`config.mk`:
```
export PLATFORM = asap7
export DESIGN_NAME = enable_pulse_gen
export DESIGN_NICKNAME = d
export VERILOG_FILES = /design/src/rtl/enable_pulse_gen.sv
export SDC_FILE = /design/constraint.sdc
export NUM_CORES = 1
export LEC_CHECK = 0
export BUFFER_PORTS_ARGS = -buffer_cell BUFx4_ASAP7_75t_R
export CORE_MARGIN = 2.5
export CORE_UTILIZATION = 55
export CORNER = WC
export CTS_CLUSTER_SIZE = 40
export DETAILED_ROUTE_END_ITERATION = 8
export PLACE_DENSITY = 0.73
export SYNTH_ARGS = -nofsm -noshare
export SYNTH_HDL_FRONTEND = slang
export SYNTH_SLANG_ARGS = --single-unit
```
`constraint.sdc`:
```
# times in ps, capacitances in fF
create_clock -name i_clk -period 1123 [get_ports i_clk]
set_input_delay 280.75 -clock i_clk [delete_from_list [all_inputs] [get_ports i_clk]]
set_output_delay 280.75 -clock i_clk [all_outputs]
set_load 5 [all_outputs]
```
`src/rtl/enable_pulse_gen.sv`:
```
// enable_pulse_gen: one-clock enable strobes every D clocks, for a burst of L pulses or until stopped
module enable_pulse_gen #(
    parameter int DIV_W = 16,
    parameter int CNT_W = 8
) (
    input  logic             i_clk,
    input  logic             i_rst_n,
    input  logic             i_start,
    input  logic             i_stop,
    input  logic [DIV_W-1:0] i_divisor,
    input  logic [CNT_W-1:0] i_burst_len,
    output logic             o_en,
    output logic             o_busy,
    output logic             o_done
);
    typedef enum logic {IDLE, RUN} state_t;
    state_t state, state_d;
    logic [DIV_W-1:0] pc, pc_d, div, div_d;
    logic [CNT_W-1:0] nc, nc_d, len, len_d;
    logic en_d, done_d, wrap, last;
    always_comb begin
        wrap    = pc == DIV_W'(div - 1'b1);
        last    = len != '0 && CNT_W'(nc + 1'b1) == len;
        state_d = state;
        pc_d    = pc;
        nc_d    = nc;
        div_d   = div;
        len_d   = len;
        en_d    = 1'b0;
        done_d  = 1'b0;
        if (state == IDLE) begin
            if (i_start && !i_stop) begin
                state_d = RUN;
                pc_d    = '0;
                nc_d    = '0;
                div_d   = i_divisor == '0 ? DIV_W'(1) : i_divisor;
                len_d   = i_burst_len;
            end
        end else if (i_stop) begin
            state_d = IDLE;
        end else if (wrap) begin
            pc_d    = '0;
            en_d    = 1'b1;
            nc_d    = nc == '1 ? nc : CNT_W'(nc + 1'b1);
            done_d  = last;
            state_d = last ? IDLE : RUN;
        end else begin
            pc_d = DIV_W'(pc + 1'b1);
        end
    end
    always_ff @(posedge i_clk or negedge i_rst_n) begin
        if (!i_rst_n) begin
            state  <= IDLE;
            pc     <= '0;
            nc     <= '0;
            div    <= '0;
            len    <= '0;
            o_en   <= 1'b0;
            o_busy <= 1'b0;
            o_done <= 1'b0;
        end else begin
            state  <= state_d;
            pc     <= pc_d;
            nc     <= nc_d;
            div    <= div_d;
            len    <= len_d;
            o_en   <= en_d;
            o_busy <= state_d == RUN;
            o_done <= done_d;
        end
    end
endmodule

```
### After elaboration in Yosys (flattened, before gate mapping)

Cells that the tools add are included.

* register bits: 51
* latch bits: 0
* bits in writable memories: 0
* ROM bits: 0
* input bits: 28
* memories kept: 0

* add/sub/neg operators: 3
* multipliers: 0
* divide/modulo/power cells: 0
* magnitude comparators: 0
* equality and inequality tests: 6
* shifts and indexed selects: 0
* muxes and demuxes: 21
* bitwise logic cells: 1
* reduce and logical (&&, ||, !) cells: 9

Operators by type and width (number)
* $mux 16: 5
* $mux 8: 5
* $add 16x1->16 const B: 1
* $eq 16x16->1: 1
* $logic_not 16->1: 1
* $sub 16x1->16 const B: 1
* $mux 1: 11
* $add 8x1->8 const B: 1
* $eq 8x8->1: 1
* $eq 8x8->1 const B: 1
* $reduce_bool 8->1: 1
* $ne 2x2->1 const B: 2
* $reduce_and 2->1: 2
* $reduce_and 4->1: 1
* $logic_and 1x1->1: 2
* $ne 2x1->1 const B: 1
* $reduce_bool 2->1: 1
* $logic_not 1->1: 1
* $not 1->1: 1

### Depth between registers and ports, before layout

* word-level depth: 7
* gate-level depth with buffers: 10
* depth with buffers taken out: 7

### Least setup slack after synthesis

OpenSTA, ideal clock, no wires.

* path type: input port to flip-flop
* start: input port i_stop
* end: register pc[15]
* arrival time: 683.6 ps
* required time: 1089.2 ps
* setup slack: 405.6 ps
* stages: 8
* cells stage by stage: BUFx2 AO211x2 OR4x1 BUFx2 OR4x1 OR3x1 XOR2x2 AND2x2

* longest elaborated chain between the ends: 4
* elaborated cells between the ends (all ways): 5

RTL lines
* from (decl): RTL line 9 `input logic i_stop,`
* $logic_not 1->1: RTL line 32 `if (i_start && !i_stop) begin`
* $logic_and 1x1->1: RTL line 32
* $reduce_bool 2->1 (no source line)
* $reduce_and 2->1 (no source line) (*)
* to (signal assigned): RTL line 63 `pc <= pc_d;`
* to (decl): RTL line 18 `logic [DIV_W-1:0] pc, pc_d, div, div_d;`

Mark *: on every way between the ends. The rest lies on a longest branch, timed or not.
A chain may end at the register's enable or synchronous reset.

==> impl_metrics.ini <==
[synthesis]
synth_area_um2 = 49.5
synth.top_cell.area_share_pct = 39.1
ys_types = 36
synth_warnings = 1
syn_avg_cell_area_um2 = 0.141
synth_cells = 351
ys_ff_latch = 51
synth_area_leaders = DFFASRHQNx1 (39%), AO21x1 (5.0%), XNOR2x2 (4.9%)
synth-seq-area-share_pct = 39.1
synthArstFlopShare_pct = 100
yosysTopAreaCell = DFFASRHQNx1
synth_flop_cell = DFFASRHQNx1

[die]
fp-row-count = 34
die_area_um2 = 210
die_h_um = 14.5
core_um2 = 86.3
ios = 31
start_util_pct = 57.4
die_w_um = 14.5

[grt]
grt_max_degree = 52
grt_pass1_wl_mm = 1.41
gr-total-overflow = 0
grt_pass1_vias = 2875
track_usage_pct = 4.98

[final_layout]
diodes = 0
drive_above_1_share_pct = 26.4
fin_nets = 443
fillerInstances = 467
syn_to_final_growth_pct = 12.0
final_cell_mix = DFFASRHQNx1 (51), TIEHIx1 (51), BUFx4 (30)

[route]
num_vias = 3308
drtIter0Drc = 97
routedWlPerCell_um = 1.80
ant_nets = 0
routed-wl-m3_um = 373
dr.max_layer_used = M5
wl_m2_um = 391
dr.pass1.iters = 3
m4_length_um = 90
finalWirelength_um = 872
viasPerCell = 6.83
drc = 0

[run_status]
status = finished, final reports clean

[sta]
hold_viol = 0
slew_violations = 0
max_freq_mhz = 1360
fin_skew_ps = 10.6
setup_viol = 0
tightest_slew_ps = 241
final.setup.tns_ps = 0
timing.final.crit_share_pct = 65.7
min_period_ps = 738
rsz0062_at_grt = false
timing.slew.headroom_pct = 24.5

[run]
drv_cap = 0

[cts]
cts_setup_buffers = 0
postCtsHoldBufs = 0
htreeDepth = 2
cts_tree = built
cts_root_buffer = BUFx2
path_clk_slew_ps = 68
cts_num_sinks = 51
cts_resized = 0
clock_latency_ps = 86
numCtsBuffers = 5
cts_max_path_buffers = 2

[placement]
gp_congestion = 0.553
io_buffer_count = 30
place_hpwl_um = 681

[critical_path]
critPathMaxFanout = 13
r2r-end = pc[10]
startpoint_type = flop
slowest_stage = DFFASRHQNx1
critPathMaxStageDelay_ps = 172
reg2reg_slack_ps = 398
startpoint = state
worstSetupEndpointType = output port
worstSetupPathType = reg -> out
crit_arrival_ps = 457
endpoint = o_busy
worstReg2RegStart = div[0]
r2r.worst_path.cells = 7
crit_required_ps = 842
path_cells = INVx1 > BUFx4

[pwr]
p_leak_nw = 498
p_total_mw = 0.126
vdd_drop_max_mv = 0.758
power_density_mw_per_mm2 = 2270

[hold_path]
hold_class = reg -> reg
==> final cells by class <==
class,instances,area (um2),area share [%]
clock buffers,8,0.714,1.29
inverters,24,1.05,1.89
multi-input cells,252,27.0,48.8
flip-flops and latches,51,19.3,34.9
well taps,68,1.98,3.58
tie cells,51,2.23,4.03
repair buffers,30,3.06,5.53
==> logic make-up (layout without fill, tap and decap cells) <==
group / count (synthesis) / in the layout / synth area share, %
simple gates: 160 / 160 / 31.1
buf+inv: 47 / 62 / 6.19
compound gates: 65 / 65 / 14.7
flops: 51 / 51 / 39.1
other cells: 1 / 51 / 0.0884
xor+xnor: 27 / 27 / 8.78
==> metrics by stage <==
step           instances  hold WS (ps)  instance area [um2]  worst slack, ps  util (%)
6_report             484           105                 55.4              385      64.2
5_1_grt              484           109                 55.4              364      64.2
4_1_cts              484           105                 55.4              385      64.2
3_5_place_dp         476           106                 54.7              389      63.4
3_3_place_gp         476           105                 54.7              396      63.4
2_1_floorplan        401          99.9                 51.7              406         -
==> worst min path at each step <==
stage	start	endpoint	slack [ps]	cells past startpoint
after CTS	nc[5]	nc[5]	105	1
after global routing	nc[6]	nc[6]	109	1
after floorplan	nc[5]	nc[5]	100	1
final	div[0]	div[0]	105	1
after global placement	div[0]	div[0]	105	1
after detailed placement	nc[5]	nc[5]	106	1
==> metal layers <==
layer  GRT usage [%]  vias up
M7                 0        -
M1                 -     1303
M4              2.28       14
M3              8.41      150
M5              1.18        0
M6                 0        0
M2              12.6     1841
==> state kept, by name (all words and copies together) (netlist names) <==
name / cells
div: 16
len: 8
nc: 8
o_done: 1
o_en: 1
pc: 16
state: 1
==> worst max-delay path, delay by kind of cell, from the launching register on <==
| family | cells | cell delay (ps) |
|---|---|---|
| buf+inv | 2 | 197 |
| flops | 1 | 172 |
==> synthesized netlist by cell type, types with 3 or more instances <==
cell / number
OR2x2: 7
INVx1: 24
XOR2x2: 11
BUFx6f: 4
AO221x1: 3
AND4x1: 9
AO21x1: 28
OR3x1: 25
NOR3x1: 4
BUFx3: 3
AND3x1: 26
OR5x1: 6
BUFx2: 16
NAND3x1: 4
DFFASRHQNx1: 51
OA211x2: 9
NOR2x1: 24
OR4x1: 15
XNOR2x2: 15
OAI21x1: 6
NAND2x1: 18
AOI21x1: 3
OA21x2: 6
AND2x2: 18
==> power by group <==
group	internal [mW]	switching [mW]	total [mW]
Combinational	0.0295	0.0215	0.0514
Clock	0.00786	0.0126	0.0204
Sequential	0.0413	0.0127	0.0542
Total	0.0787	0.0468	0.126
No activity file was read; power rests on OpenSTA's default activity.
